### src/rtl/uart_spi_bridge.sv
// ============================================================================
// uart_spi_bridge
// ----------------------------------------------------------------------------
// This block turns short UART command sequences into 16-bit SPI transactions.
// It answers every completed command with exactly one UART response byte.
//
//   'W' addr data -> SPI write of {addr & ~READ_FLAG, data}; response 'K' (4B)
//   'R' addr      -> SPI read of  {addr |  READ_FLAG, 00};   response = SPI byte
//   'P'           -> response 'P' (50)
//   other opcode  -> response '?' (3F) and an o_err pulse
//
// Optional feature (compile-time macro UART_SPI_BRIDGE_TIMEOUT_EN):
//   An inter-byte timeout for GET_ADDR / GET_DATA. When the timeout expires,
//   the block returns to IDLE, pulses o_err and sends no response. When the
//   macro is undefined, those states wait forever and no counter is built.
//
// Parameters
//   TIMEOUT_CYCLES  inter-byte timeout in i_clock cycles
//   READ_FLAG       mask ORed into the address byte for SPI reads
//   CMD_WRITE/CMD_READ/CMD_PING  opcodes
//
// Ports
//   i_clock, i_reset      system clock, synchronous active-high reset
//   i_rx_dv, i_rx_byte    received UART byte strobe and data
//   o_tx_dv, o_tx_byte    UART transmit start strobe and byte
//   i_tx_done, i_tx_active  UART transmitter completion strobe and busy level
//   o_spi_start           SPI transaction start strobe
//   o_spi_upper/lower     SPI address / data bytes
//   i_spi_busy, i_spi_done, i_spi_rx  SPI master busy, completion, read data
//   o_busy                high whenever the FSM is not in IDLE
//   o_err                 one-cycle protocol error strobe
// ============================================================================
module uart_spi_bridge #(
    parameter int          TIMEOUT_CYCLES = 43400,
    parameter logic [7:0]  READ_FLAG      = 8'h80,
    parameter logic [7:0]  CMD_WRITE      = 8'h57,
    parameter logic [7:0]  CMD_READ       = 8'h52,
    parameter logic [7:0]  CMD_PING       = 8'h50
) (
    input  logic       i_clock,
    input  logic       i_reset,
    input  logic       i_rx_dv,
    input  logic [7:0] i_rx_byte,
    output logic       o_tx_dv,
    output logic [7:0] o_tx_byte,
    input  logic       i_tx_done,
    input  logic       i_tx_active,
    output logic       o_spi_start,
    output logic [7:0] o_spi_upper,
    output logic [7:0] o_spi_lower,
    input  logic       i_spi_busy,
    input  logic       i_spi_done,
    input  logic [7:0] i_spi_rx,
    output logic       o_busy,
    output logic       o_err
);

    localparam logic [7:0] RESP_PING    = 8'h50;
    localparam logic [7:0] RESP_UNKNOWN = 8'h3F;
    localparam logic [7:0] RESP_WRITE   = 8'h4B;

    typedef enum logic [2:0] {
        IDLE,
        GET_ADDR,
        GET_DATA,
        SPI_START,
        SPI_WAIT,
        TX_START,
        TX_WAIT
    } state_t;

    state_t state;
    logic   is_read;
    logic   timeout_hit;
    logic   in_addr_data;
    logic   in_locked;

    assign in_addr_data = (state == GET_ADDR) || (state == GET_DATA);

    // States in which a new UART byte cannot be accepted and is dropped.
    assign in_locked = (state == SPI_START) || (state == SPI_WAIT) ||
                       (state == TX_START)  || (state == TX_WAIT);

    assign o_busy = (state != IDLE);

`ifdef UART_SPI_BRIDGE_TIMEOUT_EN
    localparam int CNT_W = $clog2(TIMEOUT_CYCLES + 1);
    localparam logic [CNT_W-1:0] CNT_MAX = CNT_W'(TIMEOUT_CYCLES);

    logic [CNT_W-1:0] timeout_cnt;

    // The timeout fires only in a cycle without a byte, so a byte that
    // arrives exactly at the limit still wins.
    assign timeout_hit = in_addr_data && (timeout_cnt == CNT_MAX) && !i_rx_dv;

    // Inter-byte counter: it restarts on every received byte and outside the
    // byte-collection states. It saturates so it can never wrap.
    always_ff @(posedge i_clock) begin
        if (i_reset || i_rx_dv || !in_addr_data) begin
            timeout_cnt <= '0;
        end else if (timeout_cnt != CNT_MAX) begin
            timeout_cnt <= timeout_cnt + 1'b1;
        end
    end
`else
    assign timeout_hit = 1'b0;
`endif

    // Main command FSM with registered strobes.
    // Each start strobe is raised on the edge that enters its *_START state
    // when the peer was idle on that edge. The strobe is therefore high
    // during the first cycle in that state. Otherwise it is raised on the
    // first later edge that sees the peer idle. Leaving the state always
    // clears the strobe, so it lasts one cycle and the two strobes can never
    // overlap.
    always_ff @(posedge i_clock) begin
        if (i_reset) begin
            state       <= IDLE;
            is_read     <= 1'b0;
            o_tx_dv     <= 1'b0;
            o_tx_byte   <= 8'h00;
            o_spi_start <= 1'b0;
            o_spi_upper <= 8'h00;
            o_spi_lower <= 8'h00;
            o_err       <= 1'b0;
        end else begin
            o_err <= 1'b0;

            if (i_rx_dv && in_locked) begin
                o_err <= 1'b1;
            end

            case (state)
                IDLE: begin
                    if (i_rx_dv) begin
                        if ((i_rx_byte == CMD_WRITE) || (i_rx_byte == CMD_READ)) begin
                            is_read <= (i_rx_byte == CMD_READ);
                            state   <= GET_ADDR;
                        end else if (i_rx_byte == CMD_PING) begin
                            o_tx_byte <= RESP_PING;
                            o_tx_dv   <= !i_tx_active;
                            state     <= TX_START;
                        end else begin
                            o_tx_byte <= RESP_UNKNOWN;
                            o_tx_dv   <= !i_tx_active;
                            o_err     <= 1'b1;
                            state     <= TX_START;
                        end
                    end
                end

                GET_ADDR: begin
                    if (timeout_hit) begin
                        o_err <= 1'b1;
                        state <= IDLE;
                    end else if (i_rx_dv) begin
                        if (is_read) begin
                            o_spi_upper <= i_rx_byte | READ_FLAG;
                            o_spi_lower <= 8'h00;
                            o_spi_start <= !i_spi_busy;
                            state       <= SPI_START;
                        end else begin
                            o_spi_upper <= i_rx_byte & ~READ_FLAG;
                            state       <= GET_DATA;
                        end
                    end
                end

                GET_DATA: begin
                    if (timeout_hit) begin
                        o_err <= 1'b1;
                        state <= IDLE;
                    end else if (i_rx_dv) begin
                        o_spi_lower <= i_rx_byte;
                        o_spi_start <= !i_spi_busy;
                        state       <= SPI_START;
                    end
                end

                SPI_START: begin
                    if (o_spi_start) begin
                        o_spi_start <= 1'b0;
                        state       <= SPI_WAIT;
                    end else if (!i_spi_busy) begin
                        o_spi_start <= 1'b1;
                    end
                end

                SPI_WAIT: begin
                    if (i_spi_done) begin
                        o_tx_byte <= is_read ? i_spi_rx : RESP_WRITE;
                        o_tx_dv   <= !i_tx_active;
                        state     <= TX_START;
                    end
                end

                TX_START: begin
                    if (o_tx_dv) begin
                        o_tx_dv <= 1'b0;
                        state   <= TX_WAIT;
                    end else if (!i_tx_active) begin
                        o_tx_dv <= 1'b1;
                    end
                end

                TX_WAIT: begin
                    if (i_tx_done) begin
                        state <= IDLE;
                    end
                end

                default: begin
                    o_tx_dv     <= 1'b0;
                    o_spi_start <= 1'b0;
                    state       <= IDLE;
                end
            endcase
        end
    end

endmodule

### config.mk
export PLATFORM = asap7
export DESIGN_NAME = uart_spi_bridge
export DESIGN_NICKNAME = d
export VERILOG_FILES = /design/src/rtl/uart_spi_bridge.sv
export SDC_FILE = /design/constraint.sdc
export NUM_CORES = 1
export LEC_CHECK = 0
export BUFFER_PORTS_ARGS = -buffer_cell BUFx4_ASAP7_75t_R
export CAP_MARGIN = 20
export CORE_MARGIN = 1.5
export CORE_UTILIZATION = 53
export CORNER = BC
export DETAILED_ROUTE_END_ITERATION = 10
export PLACE_DENSITY_LB_ADDON = 0.3
export SYNTH_ARGS = -nofsm -noshare
export SYNTH_HDL_FRONTEND = slang
export SYNTH_SLANG_ARGS = --single-unit
export TNS_END_PERCENT = 30
### constraint.sdc
# times in ps, capacitances in fF
create_clock -name i_clock -period 500 [get_ports i_clock]
set_clock_uncertainty 15 [all_clocks]
set_input_delay 50 -clock i_clock [delete_from_list [all_inputs] [get_ports i_clock]]
set_output_delay 50 -clock i_clock [all_outputs]
set_load 5 [all_outputs]
==> reports/qor.csv, run 1 <==
stage;metric;value;unit
outcome;status;completed;
detailed_routing;drc violations;0;
global_routing;total track usage;0.0647;
clock_network;clk slew on worst S/H paths;23;ps
clock_network;H-tree depth;2;
setup_path;worst flop-to-flop path startpoint;state[2];
layout;fraction of layout cells with a size suffix above 1;0.401;
setup_path;critical path type;reg2out;
sta;Relative slew margins;0.540;
yosys;Yosys top cell by area;DFFHQNx1;
layout;area added between synthesis and finish;23.6;%
yosys;Post-Syn Instances;211;
sta;Hold Violations, Final;0;
yosys;simple-gate share of the synthesized area;0.265;
placed_design;Place WS;240;ps
power_and_ir_drop;Pleak;19.5;nW
clock_network;Clock Root Buffer;BUFx2;
setup_path;slowest library cell on the worst path;DFFHQNx1;
detailed_routing;Post-Route WL;510;µm
sta;Final Setup Violations;0;
setup_path;Cell Chain, Critical Path;NAND2x1 -> BUFx4;
detailed_routing;DR pass1 iterations;3;
placed_design;Area after DPL;31.1;µm²
layout;n_diodes;0;
global_routing;vias in the first global route;1836;
worst_hold_path;Hold Startpoint;i_reset;
placed_design;placed instance count;299;
yosys;Post-synth ARST share;0;
power_and_ir_drop;power per standard cell area;14700;nW/µm²
setup_path;critical path capture point type;output port;
sta;min Tclk post-route;262;ps
yosys;Cell Area, Synth;25.7;µm²
sta;fmax;3820;MHz
yosys;post-synthesis adder-cell area fraction;0;
sta;Fin Hold WS;11.4;ps
floorplanning;boundary pin count;51;
layout;post-route design area;31.8;µm²
clock_network;postcts setup bufs;0;
clock_network;post-CTS sizing;0;
detailed_routing;vias;1968;
floorplanning;initial core utilization;0.552;
placed_design;DPL Wire Length;397;µm
yosys;post-synth top area share;0.351;
yosys;syn_nets;234;
layout;Core Util, Final;0.682;
global_routing;grt ovf;0;
layout;Final Non-Filler Cells;307;
sta;final max-slew violation count;0;
detailed_routing;wire per inst;1.66;µm
floorplanning;chip height;9.97;µm
sta;PnR worst setup slack;238;ps
yosys;#FFs+latches synth;31;
clock_network;Inserted Clock Buffers;5;
clock_network;hold_buf cts;0;
setup_path;CP peak stage delay;95;ps
floorplanning;Core Region;46.7;µm²
placed_design;I/O Buffers;50;
sta;final period utilization;0.523;
placed_design;GP Congestion;0.498;
clock_network;Worst-Skew Late Latency;37;ps
sta;sum of negative setup slack;0;ps
sta;RSZ-0062 raised after global routing;false;
setup_path;Arr. time, crit path;197;ps
detailed_routing;vias per cell;6.41;
setup_path;Bufs and invs on worst path;1;
detailed_routing;initial drt markers;59;
yosys;Yosys cell types;35;
yosys;commonest cells in the netlist;INVx1 (38), DFFHQNx1 (31), AO21x1 (21);
setup_path;crit path launch;state[2];
yosys;Top FF cell, synth;DFFHQNx1;
yosys;most numerous cell in the Yosys netlist;INVx1;
yosys;sequential area share after synthesis;0.351;
detailed_routing;DRT antenna net count;0;
yosys;syn avg cell area;0.122;µm²
floorplanning;die width;9.97;µm
yosys;top post-synthesis cells by area;DFFHQNx1 (35%), AO21x1 (7.1%), OA211x2 (6.8%), INVx1 (6.5%), AND2x2 (4.8%);
global_routing;first-pass GRT wire length;827;µm
worst_hold_path;Worst Hold Class;in2reg;
flow_run;maxcap violations;0;
setup_path;Max Fanout on Critical Path;26;
setup_path;CP delay by family, top;flip-flops;
floorplanning;Cell Rows;25;
yosys;Compound-Gate Fraction of Synth Area;0.254;
setup_path;Req. time, crit path;435;ps
clock_network;Sink Count;31;
setup_path;kind of start point of the critical path;register;
power_and_ir_drop;Final Power;468;µW
clock_network;CTS tree;done;
clock_network;CTS Buffer Depth;2;
power_and_ir_drop;Peak VDD IR;2700;µV
global_routing;largest net degree at the start of global routing;27;
sta;worst-margin pin slew;147;ps
floorplanning;Total Die Area;99.4;µm²
yosys;xor/xnor cell area share of the yosys netlist;0.0130;
layout;final net count;279;
yosys;Ys Warns;1;
yosys;largest family of logic cells by synthesized area;simple AND/OR/NAND/NOR gates;
==> registers in the layout (all words and copies together), names as in the netlist <==
| register | flops |
|---|---|
| is_read | 1 |
| o_err | 1 |
| state | 3 |
| o_spi_upper | 8 |
| o_tx_byte | 8 |
| o_tx_dv | 1 |
| o_spi_lower | 8 |
| o_spi_start | 1 |
==> metal layers <==
metal | part of all wire | vias to the layer above | track usage | routed length, µm
M3 | 0.45 | 123 | 0.118 | 230
M5 | 0.078 | 0 | 0.0355 | 40
M6 | 0 | 0 | 0 | 0
M1 | - | 813 | - | -
M2 | 0.38 | 992 | 0.139 | 194
M4 | 0.088 | 40 | 0.0249 | 45
M7 | 0 | - | 0 | 0
==> worst reg2reg max path, stage delays in order, from the launching register on <==
cell      delay, ps
DFFHQNx1         95
NAND2x2          37
OA211x2          32
NOR3x1           19
OA211x2          33
OA221x2          27
==> power by group <==
part | internal, mW | leakage, nW | switching (mW)
Combinational | 0.113 | 14.0 | 0.124
Sequential | 0.134 | 5.04 | 0.0332
Clock | 0.0319 | 0.533 | 0.0317
Total | 0.279 | 19.5 | 0.189
==> cells in the final DEF, fill, tap and decap left out, types with 2 or more instances in the layout <==
cell / n
NOR2x1: 4
AO21x1: 21
AND4x1: 8
NAND2x1: 14
AOI221x1: 2
AND2x2: 14
OR3x1: 6
OAI21x1: 2
OR5x1: 2
OR4x1: 4
DFFHQNx1: 31
OR3x2: 2
OA211x2: 15
AOI21x1: 2
BUFx4: 50
AND5x1: 2
INVx1: 38
OAI22x1: 3
AOI211x1: 5
BUFx2: 7
OA21x2: 4
NAND2x2: 3
AND3x1: 7
==> area by class of cell <==
cell class	instances	area (µm²)
clock buffer	8	0.744
inverter	40	1.79
fill	271	14.8
sequential	31	9.04
timing repair buffer	50	5.10
tap	50	1.46
multi-input combinational	128	13.7
==> path summary, 6_finish.rpt <==
| kind | end | cells past startpoint | slack [ps] |
|---|---|---|---|
| worst max-delay path | o_busy | 2 | 238 |
| worst min-delay path | o_tx_byte[7] | 2 | 11 |
| worst max register to register | state[0] | 5 | 242 |
| worst min register to register | o_tx_byte[1] | 1 | 26 |
==> logic make-up (layout without fill, tap and decap cells) <==
kind of cell | count (synthesis) | in the layout
AOI/OAI and AO/OA | 56 | 56
xor gates and xnor gates | 2 | 2
buffers and inverters | 52 | 98
DFF | 31 | 31
and+or+nand+nor | 70 | 70
(Power assumes the default switching activity.)
==> inputs of run 2 (changes only) <==
- clock period: 500 -> 245 ps (I/O delays scaled with it)
==> run 2 against run 1 <==
Net effect: non-clock buffer count increased by 14; total power up 110%; worst hold slack lost 8.7 ps; die area stayed put; final cell count increased by 4.6%; sequential cell count stayed put; global-route usage rose by 0.20 points; cell area grew 3.3%; worst setup slack got worse by 210 ps.
==> reports/qor.csv, run 2 (synthesis results as in run 1) <==
stage;metric;value;unit;change
setup_path;worst flop-to-flop path startpoint;state[0];;
layout;largest registers;o_spi_lower: 8 flops, o_spi_upper: 8 flops, o_tx_byte: 8 flops;;
floorplanning;die width;9.97;µm;unchanged
clock_network;Inserted Clock Buffers;5;;unchanged
setup_path;critical path capture point type;register;;
layout;n_diodes;0;;unchanged
floorplanning;initial core utilization;0.552;;unchanged
setup_path;Bufs and invs on worst path;0;;-1
power_and_ir_drop;sequential power share;0.324;;-0.033
sta;final max-slew violation count;0;;unchanged
sta;PnR worst setup slack;25.7;ps;-213 ps
placed_design;GP Congestion;0.506;;+1.6%
sta;Final Setup Violations;0;;unchanged
sta;fmax;4560;MHz;
floorplanning;Core Region;46.7;µm²;unchanged
detailed_routing;DRT antenna net count;0;;unchanged
global_routing;first-pass GRT wire length;864;µm;+4.5%
sta;Hold Violations, Final;0;;unchanged
floorplanning;chip height;9.97;µm;unchanged
setup_path;r2r worst-path depth;5;;unchanged
floorplanning;Cell Rows;25;;unchanged
setup_path;R2R Path End;o_tx_byte[6];;
setup_path;Arr. time, crit path;230;ps;+33 ps
power_and_ir_drop;switching share of power;0.405;;+0.000607
clock_network;CTS Buffer Depth;2;;unchanged
sta;sum of negative setup slack;0;ps;unchanged
floorplanning;Total Die Area;99.4;µm²;unchanged
power_and_ir_drop;Net Sw Power;392;µW;+110%
global_routing;vias in the first global route;1948;;+6.1%
global_routing;grt ovf;0;;unchanged
detailed_routing;initial drt markers;30;;-49%
global_routing;largest net degree at the start of global routing;25;;-7.4%
clock_network;hold_buf cts;11;;+11
placed_design;DPL Wire Length;403;µm;+1.6%
layout;area added between synthesis and finish;27.7;%;
detailed_routing;Post-Route WL;534;µm;+4.7%
placed_design;Area after DPL;31.3;µm²;+0.84%
clock_network;H-tree depth;2;;unchanged
setup_path;CP delay by family, top;simple AND/OR/NAND/NOR gates;;
clock_network;Sink Count;31;;unchanged
setup_path;critical path type;reg2reg;;
setup_path;CP endpoint;o_tx_byte[6];;
layout;leading cell type in the layout, fill and taps excluded;BUFx4;;
setup_path;Cell Chain, Critical Path;AND2x2 -> NAND2x1 -> OR3x1 -> OA211x2 -> AOI211x1;;
placed_design;Place WS;25.0;ps;-215 ps
outcome;status;completed;;
setup_path;Req. time, crit path;256;ps;-179 ps
global_routing;total track usage;0.0667;;+0.00201
layout;most frequent cells in the layout;BUFx4 (50), INVx1 (38), DFFHQNx1 (31);;
placed_design;I/O Buffers;50;;unchanged
detailed_routing;drc violations;0;;unchanged
power_and_ir_drop;Pleak;20.3;nW;+3.9%
sta;Relative slew margins;0.655;;+0.115
setup_path;kind of start point of the critical path;register;;
floorplanning;boundary pin count;51;;unchanged
power_and_ir_drop;power per standard cell area;29400;nW/µm²;+100%
flow_run;maxcap violations;0;;unchanged
clock_network;post-CTS sizing;0;;unchanged
setup_path;slowest library cell on the worst path;DFFHQNx1;;
setup_path;CP peak stage delay;56;ps;-38 ps
setup_path;FF-to-FF setup slack;26;ps;-216 ps
detailed_routing;vias per cell;6.50;;+1.3%
detailed_routing;vias;2085;;+5.9%
power_and_ir_drop;Peak VDD IR;7320;µV;+170%
layout;fraction of layout cells with a size suffix above 1;0.432;;+0.0310
sta;min Tclk post-route;219;ps;
setup_path;crit path launch;state[0];;
layout;final net count;293;;+5.0%
power_and_ir_drop;Final Power;969;µW;+110%
detailed_routing;DR pass1 iterations;2;;-1
detailed_routing;wire per inst;1.66;µm;+0.14%
worst_hold_path;Worst Hold Class;in2reg;;
clock_network;CTS tree;done;;
sta;final period utilization;0.895;;
sta;worst-margin pin slew;110;ps;-36.8 ps
setup_path;Max Fanout on Critical Path;10;;-62%
clock_network;postcts setup bufs;0;;unchanged
power_and_ir_drop;combinational fraction of design power;0.542;;+0.035
power_and_ir_drop;internal power;576;µW;+110%
clock_network;Clock Root Buffer;BUFx2;;
sta;RSZ-0062 raised after global routing;false;;
setup_path;critical path depth in cells;5;;+3
clock_network;Worst-Skew Late Latency;37;ps;about the same
power_and_ir_drop;power share of the clock group;0.134;;-0.002
layout;post-route design area;32.9;µm²;+3.3%
clock_network;clk slew on worst S/H paths;20;ps;-2 ps
## run 2: cell types whose count changed in the layout (fill, tap and decap cells not counted)
cell   before  now
BUFx3       0    3
BUFx2       7   18
## run 2: stage by stage
stage,utilization,hold WS [ps],std cells
2_1_floorplan,-,16.9,211
3_3_place_gp,0.672,25.2,302
3_5_place_dp,0.672,25.2,302
4_1_cts,0.705,2.38,321
5_1_grt,0.705,1.14,321
6_report,0.705,2.66,321
## run 2: area by class of cell
type | count | area [µm²]
Sequential cell | 31 | 9.04
Tap cell | 50 | 1.46
Timing Repair Buffer | 64 | 6.17
Fill cell | 251 | 13.8
Inverter | 40 | 1.79
Clock buffer | 8 | 0.744
Multi-Input combinational cell | 128 | 13.7
## run 2: worst min path at each step
| stage | startpoint | endpoint | slack [ps] | depth (start not counted) |
|---|---|---|---|---|
| global route | i_spi_rx[7] | o_tx_byte[7] | 1 | 4 |
| detailed placement | o_tx_byte[6] | o_tx_byte[6] | 25 | 1 |
| CTS | i_spi_rx[7] | o_tx_byte[7] | 2 | 4 |
| global placement | o_tx_byte[6] | o_tx_byte[6] | 25 | 1 |
| finish | i_spi_rx[7] | o_tx_byte[7] | 3 | 4 |
| floorplan | i_reset | o_tx_byte[7] | 17 | 2 |
## run 2: power groups by stage
stage               combinational [mW]  sequential (mW)  clock (mW)
floorplan                        0.429            0.308           0
global placement                 0.517            0.322           0
detailed placement               0.520            0.323           0
CTS                              0.525            0.314       0.131
global route                     0.544            0.317       0.137
finish                           0.525            0.314       0.130
## run 2: metal layers
layer | track usage | up-vias | routed length (µm)
M1 | - | 840 | -
M2 | 0.142 | 1086 | 200
M3 | 0.127 | 122 | 249
M4 | 0.0253 | 37 | 46
M5 | 0.0317 | 0 | 37
M6 | 0 | 0 | 0
M7 | 0 | - | 0
## run 2: tightest hold or removal path: cells and delay by family
family | cells | cell delay, ps
AOI/OAI and AO/OA | 1 | 7
buffers and inverters | 2 | 21
and+or+nand+nor | 1 | 15
==> inputs of run 3 (changes only) <==
- PLACE_DENSITY: not set -> 0.82
- PLACE_DENSITY_LB_ADDON: 0.3 -> not set
==> run 3 against run 2 <==
Net effect: clock-buffer cell count stayed put; highest routed layer unchanged; combinational power hardly changed; critical path depth stayed put; total power is 0.42% higher; die area stayed put; largest cell class unchanged; sequential share of layout area is 0.12 points lower; register-to-register slack worse by 6 ps; via count hardly changed.
==> reports/qor.csv, run 3 (synthesis results as in run 1) <==
stage;metric;value;unit;change
clock_network;CTS Buffer Depth;2;;unchanged
global_routing;first-pass GRT wire length;858;µm;-0.69%
sta;min Tclk post-route;226;ps;+6.36 ps
setup_path;worst flop-to-flop path startpoint;state[1];;
global_routing;grt ovf;0;;unchanged
setup_path;critical path type;reg2reg;;
global_routing;vias in the first global route;1895;;-2.7%
placed_design;Area after DPL;31.5;µm²;+0.47%
setup_path;CP endpoint;o_tx_byte[6];;
floorplanning;initial core utilization;0.552;;unchanged
clock_network;Clock Root Buffer;BUFx2;;
detailed_routing;DRT antenna net count;0;;unchanged
clock_network;H-tree depth;2;;unchanged
layout;leading cell type in the layout, fill and taps excluded;BUFx4;;
layout;Sequential Area;9.04;µm²;unchanged
placed_design;DPL Wire Length;404;µm;+0.17%
floorplanning;die width;9.97;µm;unchanged
flow_run;maxcap violations;0;;unchanged
setup_path;Arr. time, crit path;236;ps;+6 ps
detailed_routing;DR pass1 iterations;2;;unchanged
floorplanning;chip height;9.97;µm;unchanged
layout;multi-input logic area;13.7;µm²;unchanged
setup_path;r2r worst-path depth;5;;unchanged
layout;Fill cells;248;;-1.2%
clock_network;clk slew on worst S/H paths;21;ps;about the same
power_and_ir_drop;Pleak;20.5;nW;+0.90%
placed_design;GP Congestion;0.488;;-3.6%
sta;RSZ-0062 raised after global routing;false;;
sta;sum of negative setup slack;0;ps;unchanged
setup_path;Req. time, crit path;255;ps;about the same
setup_path;FF-to-FF setup slack;19;ps;-6 ps
sta;worst-margin pin slew;113;ps;+2.95 ps
placed_design;placed instance count;303;;+0.33%
sta;final period utilization;0.921;;+0.0260
layout;area added between synthesis and finish;28.3;%;
sta;Fin Hold WS;2.60;ps;-0.0594 ps
clock_network;CTS tree;done;;
layout;Final Non-Filler Cells;322;;+0.31%
detailed_routing;vias per cell;6.47;;-0.41%
setup_path;critical path capture point type;register;;
setup_path;R2R Path End;o_tx_byte[6];;
sta;Hold Violations, Final;0;;unchanged
floorplanning;Core Region;46.7;µm²;unchanged
detailed_routing;Post-Route WL;526;µm;-1.5%
outcome;status;completed;;
placed_design;I/O Buffers;50;;unchanged
sta;Final Setup Violations;0;;unchanged
detailed_routing;initial drt markers;37;;+23%
clock_network;Worst-Skew Late Latency;37;ps;about the same
detailed_routing;vias;2083;;-0.096%
power_and_ir_drop;Peak VDD IR;5990;µV;-18%
floorplanning;boundary pin count;51;;unchanged
layout;fraction of layout cells with a size suffix above 1;0.434;;+0.00209
global_routing;total track usage;0.0662;;-0.000453
floorplanning;Total Die Area;99.4;µm²;unchanged
layout;most frequent cells in the layout;BUFx4 (50), INVx1 (38), DFFHQNx1 (31);;
clock_network;Inserted Clock Buffers;5;;unchanged
setup_path;crit path launch;state[1];;
detailed_routing;wire per inst;1.63;µm;-1.8%
layout;largest registers;o_spi_lower: 8 flops, o_spi_upper: 8 flops, o_tx_byte: 8 flops;;
detailed_routing;drc violations;0;;unchanged
power_and_ir_drop;power per standard cell area;29400;nW/µm²;about the same
floorplanning;Cell Rows;25;;unchanged
sta;final max-slew violation count;0;;unchanged
setup_path;kind of start point of the critical path;register;;
layout;Core Util, Final;0.708;;+0.00313
clock_network;Sink Count;31;;unchanged
layout;final net count;294;;+0.34%
layout;post-route design area;33.0;µm²;+0.44%
sta;Relative slew margins;0.646;;-0.00921
layout;n_diodes;0;;unchanged
worst_hold_path;Worst Hold Class;in2reg;;
worst_hold_path;Hold Crit Depth;3;;-1
global_routing;largest net degree at the start of global routing;25;;unchanged
setup_path;Max Fanout on Critical Path;10;;unchanged
sta;fmax;4430;MHz;-2.8%
-- run 3: changes by cell type in the layout (fill, tap and decap cells not counted) --
cell	before	now
BUFx6f	0	1
-- run 3: metal layers --
layer	part of all wire	wire [µm]	global-route usage	up-vias
M1	-	-	-	842
M2	0.39	204	0.150	1059
M5	0.057	30	0.0266	0
M3	0.46	243	0.123	143
M6	0	0	0	0
M4	0.091	48	0.0233	39
M7	0	0	0	-
-- run 3: critical path, cell delays in order (launching register included) --
cell      delay (ps)
DFFHQNx1          60
AND2x2            30
NAND2x1           10
OR3x1             44
OA211x2           42
AOI211x1          11
-- run 3: what timing repair did --
action	4_1_cts	5_1_grt
hold buffers	11	0
hold endpoints to repair	15	0
setup buffers	0	0
resized for setup	0	0
-- run 3: how the worst min path moves through the flow --
stage | start | slack [ps] | end
after global placement | o_tx_byte[6] | 25 | o_tx_byte[6]
after detailed placement | o_tx_byte[0] | 26 | o_tx_byte[0]
after global routing | i_spi_rx[7] | 2 | o_tx_byte[7]
after CTS | i_spi_rx[7] | 2 | o_tx_byte[7]
final | i_spi_done | 3 | o_tx_byte[4]
after floorplan | i_reset | 17 | o_tx_byte[7]
-- run 3: cell type report --
cell class                      instances  share of cell area
Multi-Input combinational cell        128               0.414
Timing Repair Buffer                   65               0.191
Tap cell                               50              0.0441
Inverter                               40              0.0543
Sequential cell                        31               0.274
Clock buffer                            8              0.0225
-- run 3: report_power, final --
part           internal (mW)  leakage, nW  switching, mW
clock network         0.0652        0.533         0.0647
registers              0.273         5.04         0.0458
logic                  0.244         14.9          0.279
total                  0.583         20.5          0.390
-- run 3: metrics by stage --
step / worst slack (ps) / total power [mW]
3_3_place_gp: 26.0 / 0.846
3_5_place_dp: 23.9 / 0.849
5_1_grt: 14.2 / 1.00
6_report: 19.4 / 0.973
2_1_floorplan: 45.4 / 0.737
4_1_cts: 22.0 / 0.976
